File: src/rtl/gray_counter.sv
// Up/down Gray counter built on one binary register; wraps or saturates at the range ends.
// Latency: 1 clock from any input edge to gray_out/bin_out/term, all registered together.
// Backpressure: none; en gates counting, load overrides en, and en=0 holds.
module gray_counter #(
    parameter int WIDTH    = 4,
    parameter bit SATURATE = 1'b0
) (
    input  logic             clk,
    input  logic             rst_n,
    input  logic             en,
    input  logic             up,
    input  logic             load,
    input  logic [WIDTH-1:0] load_gray,
    output logic [WIDTH-1:0] gray_out,
    output logic [WIDTH-1:0] bin_out,
    output logic             term
);

    localparam logic [WIDTH-1:0] MAX_VAL = '1;

    logic [WIDTH-1:0] bin_nxt;
    logic             term_nxt;
    logic             at_limit;

    function automatic logic [WIDTH-1:0] gray_to_bin(input logic [WIDTH-1:0] g);
        logic [WIDTH-1:0] b;
        b            = '0;
        b[WIDTH-1]   = g[WIDTH-1];
        for (int i = WIDTH - 2; i >= 0; i--) begin
            b[i] = b[i+1] ^ g[i];
        end
        return b;
    endfunction

    always_comb begin
        bin_nxt  = bin_out;
        term_nxt = 1'b0;
        at_limit = up ? (bin_out == MAX_VAL) : (bin_out == '0);
        if (load) begin
            // A load never flags a terminal event, even when it lands on 0 or max.
            bin_nxt = gray_to_bin(load_gray);
        end else if (en) begin
            if (at_limit) begin
                term_nxt = 1'b1;
                if (!SATURATE) begin
                    bin_nxt = up ? '0 : MAX_VAL;
                end
            end else begin
                bin_nxt = up ? bin_out + 1'b1 : bin_out - 1'b1;
            end
        end
    end

    // gray_out is registered from the same next-state as bin_out, so the two never skew.
    always_ff @(posedge clk or negedge rst_n) begin
        if (!rst_n) begin
            bin_out  <= '0;
            gray_out <= '0;
            term     <= 1'b0;
        end else begin
            bin_out  <= bin_nxt;
            gray_out <= bin_nxt ^ (bin_nxt >> 1);
            term     <= term_nxt;
        end
    end

endmodule

File: config.mk
export PLATFORM = ihp-sg13g2
export DESIGN_NAME = gray_counter
export DESIGN_NICKNAME = d
export VERILOG_FILES = /design/src/rtl/gray_counter.sv
export SDC_FILE = /design/constraint.sdc
export NUM_CORES = 1
export LEC_CHECK = 0
export BUFFER_PORTS_ARGS = -buffer_cell sg13g2_buf_4
export CAP_MARGIN = 5
export CORE_AREA = 20 20 83 86
export CTS_CLUSTER_SIZE = 4
export DETAILED_ROUTE_END_ITERATION = 8
export DIE_AREA = 0 0 103 106
export SYNTH_ARGS = -nofsm -noshare
export SYNTH_HDL_FRONTEND = slang
export SYNTH_SLANG_ARGS = --single-unit
export TNS_END_PERCENT = 30
File: constraint.sdc
create_clock -name clk -period 2.1 [get_ports clk]
set_input_delay 0.63 -clock clk [delete_from_list [all_inputs] [get_ports clk]]
set_output_delay 0.63 -clock clk [all_outputs]
set_load 0.005 [all_outputs]
==> key figures, run 1 <==
Run status
  • Run status: finished clean

Timing
  • Actual slew at the worst max-slew pin: roughly 170 ps
  • Normalized max-slew margin: between 90% and 100%
  • Final setup margin: 835 ps
  • Final clock skew: 2.17 ps
  • Max-fanout violation count: 0
  • Number of hold violations in the final report: 0
  • Maximum clock frequency: around 0.8 GHz
  • Post-route fraction of the period consumed by the critical path: 60.2%
  • Shortest clock period the worst path allows after layout: 1260 ps
  • Finish-stage setup viols: 0
  • Final Max Slew Viols: 0
  • RSZ-0062 raised after global routing: no
  • Total Negative Setup Slacks: 0 ps

Placed design
  • Worst setup slack after placement: 668 ps
  • Final weighted congestion in routability-driven placement: between 0.4 and 0.5
  • Placed wire-length estimate after detailed placement: about 1300 µm
  • Number of buffers inserted by port buffering: 17

Yosys
  • Share of synthesized area occupied by flip-flops and latches: about half
  • Total nets after synthesis: between 50 and 60
  • Flops & latches, synth: 8
  • Post-synthesis cell count: 44
  • Post-synthesis cell area: 806 µm²
  • Distinct cell type count of the synthesized netlist: 15
  • Cell types with the largest area share after synthesis: sg13g2_dfrbpq_1, sg13g2_xor2_1, sg13g2_xnor2_1
  • Area fraction of the dominant cell type after synthesis: 48.6%
  • Library cell with the largest summed area after synthesis: sg13g2_dfrbpq_1
  • Synth Area per Inst: 18.3 µm²
  • Yosys warning total: 1

Setup path
  • Chain of cells forming the critical path: buf_4, and3_1, o21ai_1, xor2_1, xnor2_1, o21ai_1
  • Category of the worst setup path capture point: register
  • Crit-path max cell delay: 190 ps
  • Most used cell, CP: sg13g2_o21ai_1
  • Length in cells of the worst reg-to-reg path: 5
  • Critical path data arrival time: roughly 1300 ps
  • Critical setup path kind: input pin to register
  • Slowest stage cell, crit path: sg13g2_xor2_1
  • Setup slack of the most critical reg-to-reg path: about 1100 ps
  • CP required: 2120 ps
  • CP max FO: 5
  • Crit start category: input pin

Floorplanning
  • Die X-Extent: 103 µm
  • # IOs: 18
  • Core area: 3770 µm²
  • Full die area: approximately 11000 µm²
  • Die outline height: ~110 µm
  • Initial core utilization: 21.3%
  • Std-Cell Rows: 16
  • N_taps: 0

CTS
  • # Post-CTS Setup Buffers: 0
  • Number of hold buffers added after CTS: 0
  • CTS Buf Count: 3
  • H-tree levels: 1
  • Maximum number of buffers from clock root to sink: 2
  • Total number of clock tree sinks: 8
  • Insertion delay to the later sink of the worst-skew pair: 150 ps
  • Clock slew at reported path FFs: roughly 40 ps
  • Post-CTS Resized: 0
  • Master cell of the clock root buffer: sg13g2_buf_2
  • Clock tree from TritonCTS: done

Detailed routing
  • Drt total wl: 1490 µm
  • Count of routing violations after the opening detailed-route iteration: 9
  • WL per Instance: 23.6 µm
  • Antenna Violating Nets Remaining: 0
  • Residual DRC: 0
  • Routed via count: 329
  • Via density per instance: around 5.2
  • Number of detailed-route iterations in the first pass: 4

Global routing
  • Largest net degree at the start of global routing: 9
  • Antenna violations before repair: 0
  • Global-route wire length before repair: ~2400 µm
  • Final global-route overflow total: 0
  • Aggregate global-route resource usage: 2.10%
  • Vias in the first global route: 379

Flow run
  • Maxcap violations: 0

Final layout
  • Number of fillers in the final layout: 269
  • Most frequent standard cell in the layout excluding fill and tap cells: sg13g2_buf_4
  • Share of cells above drive strength 1: between 30% and 40%
  • Antenna diode count: 0
  • Area overhead of the layout relative to synthesis: 33.1%
  • Leading cell types in the layout, fill and taps excluded: sg13g2_buf_4, sg13g2_dfrbpq_1, sg13g2_xor2_1, sg13g2_xnor2_1
  • Number of nets at the end of the flow: between 70 and 80

Hold path
  • Worst Hold Depth: 2
  • Tightest Hold Check Type: register to register

Power
  • Cell area power density: between 400 and 500 nW/µm²
  • Leakage power figure: 173 nW
  • Maximum vdd drop: approximately 1800 µV
cells in the mapped netlist:
cell type	n
sg13g2_nand2b_1	2
sg13g2_a21oi_1	4
sg13g2_and4_1	1
sg13g2_nor4_2	1
sg13g2_xnor2_1	5
sg13g2_nor2_1	1
sg13g2_o21ai_1	4
sg13g2_xor2_1	6
sg13g2_nand2_1	4
sg13g2_nor2b_1	2
sg13g2_nor3_1	1
sg13g2_dfrbpq_1	8
sg13g2_mux2_1	2
sg13g2_and3_1	1
sg13g2_buf_1	2
per-stage QoR:
stage | cell area, µm² | hold WS [ps] | power (mW) | std cells | util (%)
finish | 1070 | 348 | 0.458 | 63 | 28.4
global route | 1070 | 378 | 0.484 | 63 | 28.4
CTS | 1070 | 358 | 0.465 | 63 | 28.4
detailed placement | 1050 | 342 | 0.407 | 60 | 27.7
global placement | 1050 | 331 | 0.406 | 60 | 27.7
floorplan | 806 | 309 | 0.336 | 44 | -
where the power goes:
group	total [mW]	switching, mW	internal, mW
Combinational	0.133	0.0480	0.0849
Sequential	0.268	0.0197	0.248
Clock	0.0568	0.0285	0.0281
sequential cells by signal (all words and copies together) (netlist names):
register  flops
gray_out      3
term          1
bin_out       4
metal layers:
layer	vias to the layer above	track usage [%]	wire length (µm)
Metal3	2	3.49	653
Metal4	0	0	7
Metal2	134	5.15	825
Metal5	-	0	0
Metal1	193	-	-
worst paths after layout:
| kind | from | end |
|---|---|---|
| worst max register to register | bin_out[0] | gray_out[2] |
| worst min register to register | bin_out[3] | term |
| min in group asynchronous | rst_n | gray_out[2] |
| worst max-delay path | up | gray_out[1] |
| max in group asynchronous | rst_n | bin_out[0] |
| worst min-delay path | bin_out[3] | term |
area by class of cell:
class,instances,area (µm²),area share (%)
multi-input combinational,34,399,37.2
sequential,8,392,36.5
timing repair buffer,18,254,23.7
clock buffer,3,27.2,2.54
critical path: cells and delay by family:
kind | cells | cell delay (ps)
AOI/OAI and AO/OA | 2 | 190
buffers and inverters | 1 | 70
and+or+nand+nor | 1 | 70
xor gates and xnor gates | 2 | 310
kinds of logic after synthesis:
| family | share of synthesized area, % |
|---|---|
| xor gates and xnor gates | 19.8 |
| and+or+nand+nor | 16.2 |
| muxes | 4.50 |
| DFF | 48.6 |
| AOI/OAI and AO/OA | 9.01 |
| buffers and inverters | 1.80 |
(Power assumes the default switching activity.)
==> run 2, diff against run 1 <==
==> constraint.sdc (replaced) <==
create_clock -name clk -period 1.2 [get_ports clk]
set_input_delay 0.36 -clock clk [delete_from_list [all_inputs] [get_ports clk]]
set_output_delay 0.36 -clock clk [all_outputs]
set_load 0.005 [all_outputs]
==> key figures, run 2 (synthesis results as in run 1) <==
Final layout
  • Most frequent standard cell in the layout excluding fill and tap cells: sg13g2_buf_4 (unchanged)
  • Antenna diode count: 0 (unchanged)
  • Area overhead of the layout relative to synthesis: 33.3% (was 33.1%)
  • Largest regs: bin_out: 4 flops, gray_out: 3 flops, term: 1 flops (unchanged)
  • Share of cells above drive strength 1: 34.9% (was 33.3%)
  • Max reg flops: 4 (unchanged)
  • Final Util: 28.5% (was 28.4%)
  • Count of non-filler cells in the finished layout: 63 (unchanged)
  • Number of nets at the end of the flow: 74 (unchanged)
  • Leading cell types in the layout, fill and taps excluded: sg13g2_buf_4, sg13g2_dfrbpq_1, sg13g2_xor2_1, sg13g2_xnor2_1 (unchanged)
  • Top reg by flops: bin_out (unchanged)
  • Number of fillers in the final layout: 266 (was 269)

Global routing
  • Final global-route overflow total: 0 (unchanged)
  • Antenna violations before repair: 0 (unchanged)
  • Vias in the first global route: 357 (was 379)
  • Largest net degree at the start of global routing: 9 (unchanged)
  • Aggregate global-route resource usage: 2.10% (unchanged)
  • Global-route wire length before repair: 2300 µm (was 2370 µm)

CTS
  • Maximum number of buffers from clock root to sink: 2 (unchanged)
  • Number of hold buffers added after CTS: 0 (unchanged)
  • CTS Buf Count: 3 (unchanged)
  • Total number of clock tree sinks: 8 (unchanged)
  • Master cell of the clock root buffer: sg13g2_buf_2 (unchanged)
  • Post-CTS Resized: 0 (unchanged)
  • Insertion delay to the later sink of the worst-skew pair: 150 ps (about the same)
  • Clock tree from TritonCTS: done (unchanged)
  • H-tree levels: 1 (unchanged)
  • Clock slew at reported path FFs: 40 ps (about the same)
  • # Post-CTS Setup Buffers: 0 (unchanged)

Floorplanning
  • Die outline height: 106 µm (unchanged)
  • N_taps: 0 (unchanged)
  • # IOs: 18 (unchanged)
  • Initial core utilization: 21.3% (unchanged)
  • Die X-Extent: 103 µm (unchanged)
  • Std-Cell Rows: 16 (unchanged)
  • Full die area: 10900 µm² (unchanged)
  • Core area: 3770 µm² (unchanged)

Placed design
  • Final weighted congestion in routability-driven placement: 0.491 (about the same)
  • Cell Count Post-Placement: 60 (unchanged)
  • Placed wire-length estimate after detailed placement: 1280 µm (about the same)
  • Worst setup slack after placement: 47.4 ps (was 668 ps)
  • Number of buffers inserted by port buffering: 17 (unchanged)

Timing
  • Number of hold violations in the final report: 0 (unchanged)
  • Shortest clock period the worst path allows after layout: 1030 ps
  • Normalized max-slew margin: 93.3% (was 93.0%)
  • Final clock skew: 1.49 ps (was 2.17 ps)
  • RSZ-0062 raised after global routing: no (unchanged)
  • Final setup margin: 174 ps (was 835 ps)
  • Max-fanout violation count: 0 (unchanged)
  • Total Negative Setup Slacks: 0 ps (unchanged)
  • Post-route fraction of the period consumed by the critical path: 85.5%
  • Actual slew at the worst max-slew pin: 168 ps (was 175 ps)
  • Finish-stage setup viols: 0 (unchanged)
  • Maximum clock frequency: 0.975 GHz
  • Final Max Slew Viols: 0 (unchanged)

Setup path
  • CP required: 1220 ps (was 2120 ps)
  • Category of the worst setup path capture point: register (unchanged)
  • Crit start category: register (was input pin)
  • CP max FO: 7 (was 5)
  • Critical path data arrival time: 1050 ps (was 1280 ps)
  • Critical setup path kind: register to register (was input pin to register)

Power
  • Maximum vdd drop: 4960 µV (was 1790 µV)
  • Cell area power density: 748 nW/µm² (was 427 nW/µm²)
  • Leakage power figure: 173 nW (about the same)

Detailed routing
  • WL per Instance: 23.8 µm (was 23.6 µm)
  • Drt total wl: 1500 µm (was 1490 µm)
  • Via density per instance: 5.41 (was 5.22)
  • Routed via count: 341 (was 329)
  • Count of routing violations after the opening detailed-route iteration: 22 (was 9)
  • Residual DRC: 0 (unchanged)
  • Number of detailed-route iterations in the first pass: 3 (was 4)
  • Antenna Violating Nets Remaining: 0 (unchanged)

Hold path
  • Tightest Hold Check Type: register to register (unchanged)

Flow run
  • Maxcap violations: 0 (unchanged)

Run status
  • Run status: finished clean (unchanged)
## run 2: changes by cell type in the layout (fill, tap and decap cells not counted)
cell / before / now
sg13g2_buf_2: 3 / 4
sg13g2_buf_1: 1 / 0
## run 2: worst paths after layout
| kind | startpoint | slack [ps] | depth (start not counted) | to |
|---|---|---|---|---|
| setup reg to reg | bin_out[0] | 170 | 5 | gray_out[1] |
| max in group asynchronous | rst_n | 750 | 1 | term |
| hold / removal | bin_out[3] | 350 | 2 | term |
| hold reg to reg | bin_out[3] | 350 | 2 | term |
| min in group asynchronous | rst_n | 430 | 1 | bin_out[1] |
| setup / recovery | bin_out[0] | 170 | 5 | gray_out[1] |
## run 2: layer usage
layer	up-vias	wire length, µm	track usage [%]
Metal4	0	0	0
Metal1	193	-	-
Metal5	-	0	0
Metal2	148	835	5.20
Metal3	0	664	3.46
## run 2: area by class of cell
type | instances | area, µm² | area share (%)
flip-flops and latches | 8 | 392 | 36.5
clock buffers | 3 | 27.2 | 2.53
repair buffers | 18 | 256 | 23.8
multi-input cells | 34 | 399 | 37.2
## run 2: metrics by stage
step,hold slack [ps],cell area [µm²],total power [mW]
global route,370,1070,0.851
detailed placement,336,1050,0.713
floorplan,309,806,0.588
finish,347,1070,0.803
CTS,349,1070,0.815
global placement,330,1050,0.710
## run 2: worst max-delay path: stages (launching register included)
cell	delay, ps
sg13g2_dfrbpq_1	250
sg13g2_and3_1	130
sg13g2_o21ai_1	110
sg13g2_xor2_1	200
sg13g2_xnor2_1	120
sg13g2_o21ai_1	90
## run 2: power by group
part | switching, mW | internal (mW)
registers | 0.0343 | 0.435
logic | 0.0842 | 0.149
clock network | 0.0519 | 0.0493
==> run 3, diff against run 2 <==
==> config.mk (replaced) <==
export PLATFORM = ihp-sg13g2
export DESIGN_NAME = gray_counter
export DESIGN_NICKNAME = d
export VERILOG_FILES = /design/src/rtl/gray_counter.sv
export SDC_FILE = /design/constraint.sdc
export NUM_CORES = 1
export LEC_CHECK = 0
export CAP_MARGIN = 5
export CORE_AREA = 20 20 83 86
export CTS_CLUSTER_SIZE = 4
export DETAILED_ROUTE_END_ITERATION = 8
export DIE_AREA = 0 0 103 106
export DONT_BUFFER_PORTS = 1
export SYNTH_ARGS = -nofsm -noshare
export SYNTH_HDL_FRONTEND = slang
export SYNTH_SLANG_ARGS = --single-unit
export TNS_END_PERCENT = 10
==> key figures, run 3 (synthesis results as in run 1) <==
Run status
  • Run status: finished clean (unchanged)

Placed design
  • Final weighted congestion in routability-driven placement: 0.472 (was 0.491)
  • Number of buffers inserted by port buffering: 0 (was 17)
  • Placed wire-length estimate after detailed placement: 1290 µm (was 1280 µm)

Global routing
  • Global-route wire length before repair: 2300 µm (unchanged)
  • Antenna violations before repair: 0 (unchanged)
  • Final global-route overflow total: 0 (unchanged)
  • Largest net degree at the start of global routing: 14 (was 9)
  • Vias in the first global route: 326 (was 357)
  • Aggregate global-route resource usage: 2.10% (unchanged)

Detailed routing
  • Drt total wl: 1500 µm (about the same)
  • Via density per instance: 6.15 (was 5.41)
  • Routed via count: 283 (was 341)
  • Number of detailed-route iterations in the first pass: 2 (was 3)
  • Count of routing violations after the opening detailed-route iteration: 26 (was 22)
  • Residual DRC: 0 (unchanged)
  • Antenna Violating Nets Remaining: 0 (unchanged)
  • WL per Instance: 32.6 µm (was 23.8 µm)

Setup path
  • Chain of cells forming the critical path: and3_1, o21ai_1, xor2_1, xnor2_1, o21ai_1 (unchanged)
  • Buf+Inv Stages, Crit Path: 0 (unchanged)
  • Critical path data arrival time: 1050 ps (about the same)
  • Crit-path max cell delay: 250 ps (about the same)
  • Category of the worst setup path capture point: register (unchanged)
  • Largest delay contributor family on the critical path: XOR/XNOR gates (unchanged)
  • CP max FO: 6 (was 7)
  • Most used cell, CP: sg13g2_o21ai_1 (unchanged)
  • Critical setup path kind: register to register (unchanged)
  • Crit start category: register (unchanged)
  • Slowest stage cell, crit path: sg13g2_dfrbpq_1 (unchanged)
  • CP required: 1230 ps (was 1220 ps)

Floorplanning
  • Die X-Extent: 103 µm (unchanged)
  • N_taps: 0 (unchanged)
  • Std-Cell Rows: 16 (unchanged)
  • # IOs: 18 (unchanged)
  • Die outline height: 106 µm (unchanged)
  • Full die area: 10900 µm² (unchanged)
  • Initial core utilization: 21.3% (unchanged)
  • Core area: 3770 µm² (unchanged)

Final layout
  • Top reg by flops: bin_out (unchanged)
  • Most frequent standard cell in the layout excluding fill and tap cells: sg13g2_dfrbpq_1 (was sg13g2_buf_4)
  • Area overhead of the layout relative to synthesis: 2.48% (was 33.3%)
  • Max reg flops: 4 (unchanged)
  • Final Util: 21.9% (was 28.5%)
  • Number of fillers in the final layout: 273 (was 266)
  • Leading cell types in the layout, fill and taps excluded: sg13g2_dfrbpq_1, sg13g2_xor2_1, sg13g2_xnor2_1 (was sg13g2_buf_4, sg13g2_dfrbpq_1, sg13g2_xor2_1, sg13g2_xnor2_1)
  • Share of cells above drive strength 1: 8.70% (was 34.9%)
  • Antenna diode count: 0 (unchanged)
  • Number of nets at the end of the flow: 57 (was 74)
  • Largest regs: bin_out: 4 flops, gray_out: 3 flops, term: 1 flops (unchanged)

Timing
  • Total Negative Setup Slacks: 0 ps (unchanged)
  • Final Max Slew Viols: 0 (unchanged)
  • RSZ-0062 raised after global routing: no (unchanged)
  • Actual slew at the worst max-slew pin: 175 ps (was 168 ps)
  • Max-fanout violation count: 0 (unchanged)
  • Normalized max-slew margin: 93.0% (was 93.3%)
  • Shortest clock period the worst path allows after layout: 1020 ps (was 1030 ps)
  • Post-route fraction of the period consumed by the critical path: 85.1% (was 85.5%)
  • Number of hold violations in the final report: 0 (unchanged)
  • Maximum clock frequency: 0.980 GHz (was 0.975 GHz)
  • Final clock skew: 6.89 ps (was 1.49 ps)
  • Finish-stage setup viols: 0 (unchanged)

CTS
  • Insertion delay to the later sink of the worst-skew pair: 150 ps (about the same)
  • H-tree levels: 1 (unchanged)
  • Post-CTS Resized: 0 (unchanged)
  • CTS Buf Count: 3 (unchanged)
  • Total number of clock tree sinks: 8 (unchanged)
  • Maximum number of buffers from clock root to sink: 2 (unchanged)
  • # Post-CTS Setup Buffers: 0 (unchanged)
  • Master cell of the clock root buffer: sg13g2_buf_2 (unchanged)
  • Clock tree from TritonCTS: done (unchanged)
  • Clock slew at reported path FFs: 50 ps (was 40 ps)
  • Number of hold buffers added after CTS: 0 (unchanged)

Power
  • Cell area power density: 869 nW/µm² (was 748 nW/µm²)
  • Maximum vdd drop: 3240 µV (was 4960 µV)
  • Leakage power figure: 185 nW (was 173 nW)
  • PnR Total Power: 717 µW (was 803 µW)

Hold path
  • Tightest Hold Check Type: input pin to register (was register to register)

Flow run
  • Maxcap violations: 0 (unchanged)
-- run 3: cell types whose count changed in the layout (fill, tap and decap cells not counted) --
cell	delta
sg13g2_buf_1	+1
sg13g2_buf_2	-1
sg13g2_buf_4	-17
-- run 3: final timing paths --
kind | cells after the start | start | endpoint | slack (ps)
hold reg to reg | 2 | bin_out[3] | term | 360
hold / removal | 1 | load | bin_out[1] | 280
max in group asynchronous | 0 | rst_n | term | 870
min in group asynchronous | 0 | rst_n | gray_out[1] | 300
setup reg to reg | 5 | bin_out[1] | gray_out[1] | 180
setup / recovery | 5 | bin_out[1] | gray_out[1] | 180
-- run 3: metrics by stage --
stage                     setup WS [ps]  cell area, µm²  std cells  hold slack (ps)
after detailed placement            107             798         43              365
after CTS                           164             826         46              279
after global routing                102             826         46              284
final                               179             826         46              277
after global placement              110             798         43              356
after floorplan                     180             806         44              309
-- run 3: cell type report --
type / count / area (µm²) / area share, %
Multi-Input combinational cell: 34 / 399 / 48.4
Sequential cell: 8 / 392 / 47.5
Clock buffer: 3 / 27.2 / 3.30
Timing Repair Buffer: 1 / 7.26 / 0.879
-- run 3: metal layers --
metal / global-route usage (%) / share of wire [%] / routed length (µm)
Metal2: 5.43 / 58 / 877
Metal3: 3.29 / 42 / 624
Metal4: 0 / 0 / 0
Metal5: 0 / 0 / 0
-- run 3: where the power goes --
group | switching, mW | internal [mW] | total (mW)
clock | 0.0538 | 0.0493 | 0.103
combinational | 0.0606 | 0.0779 | 0.138
sequential | 0.0405 | 0.435 | 0.475
total | 0.155 | 0.562 | 0.717
-- run 3: worst register-to-register path: cells and delay by family (launching register included) --
| family | cells | stage delay [ps] |
|---|---|---|
| AOI/OAI and AO/OA | 2 | 200 |
| xor gates and xnor gates | 2 | 330 |
| DFF | 1 | 250 |
| and+or+nand+nor | 1 | 120 |
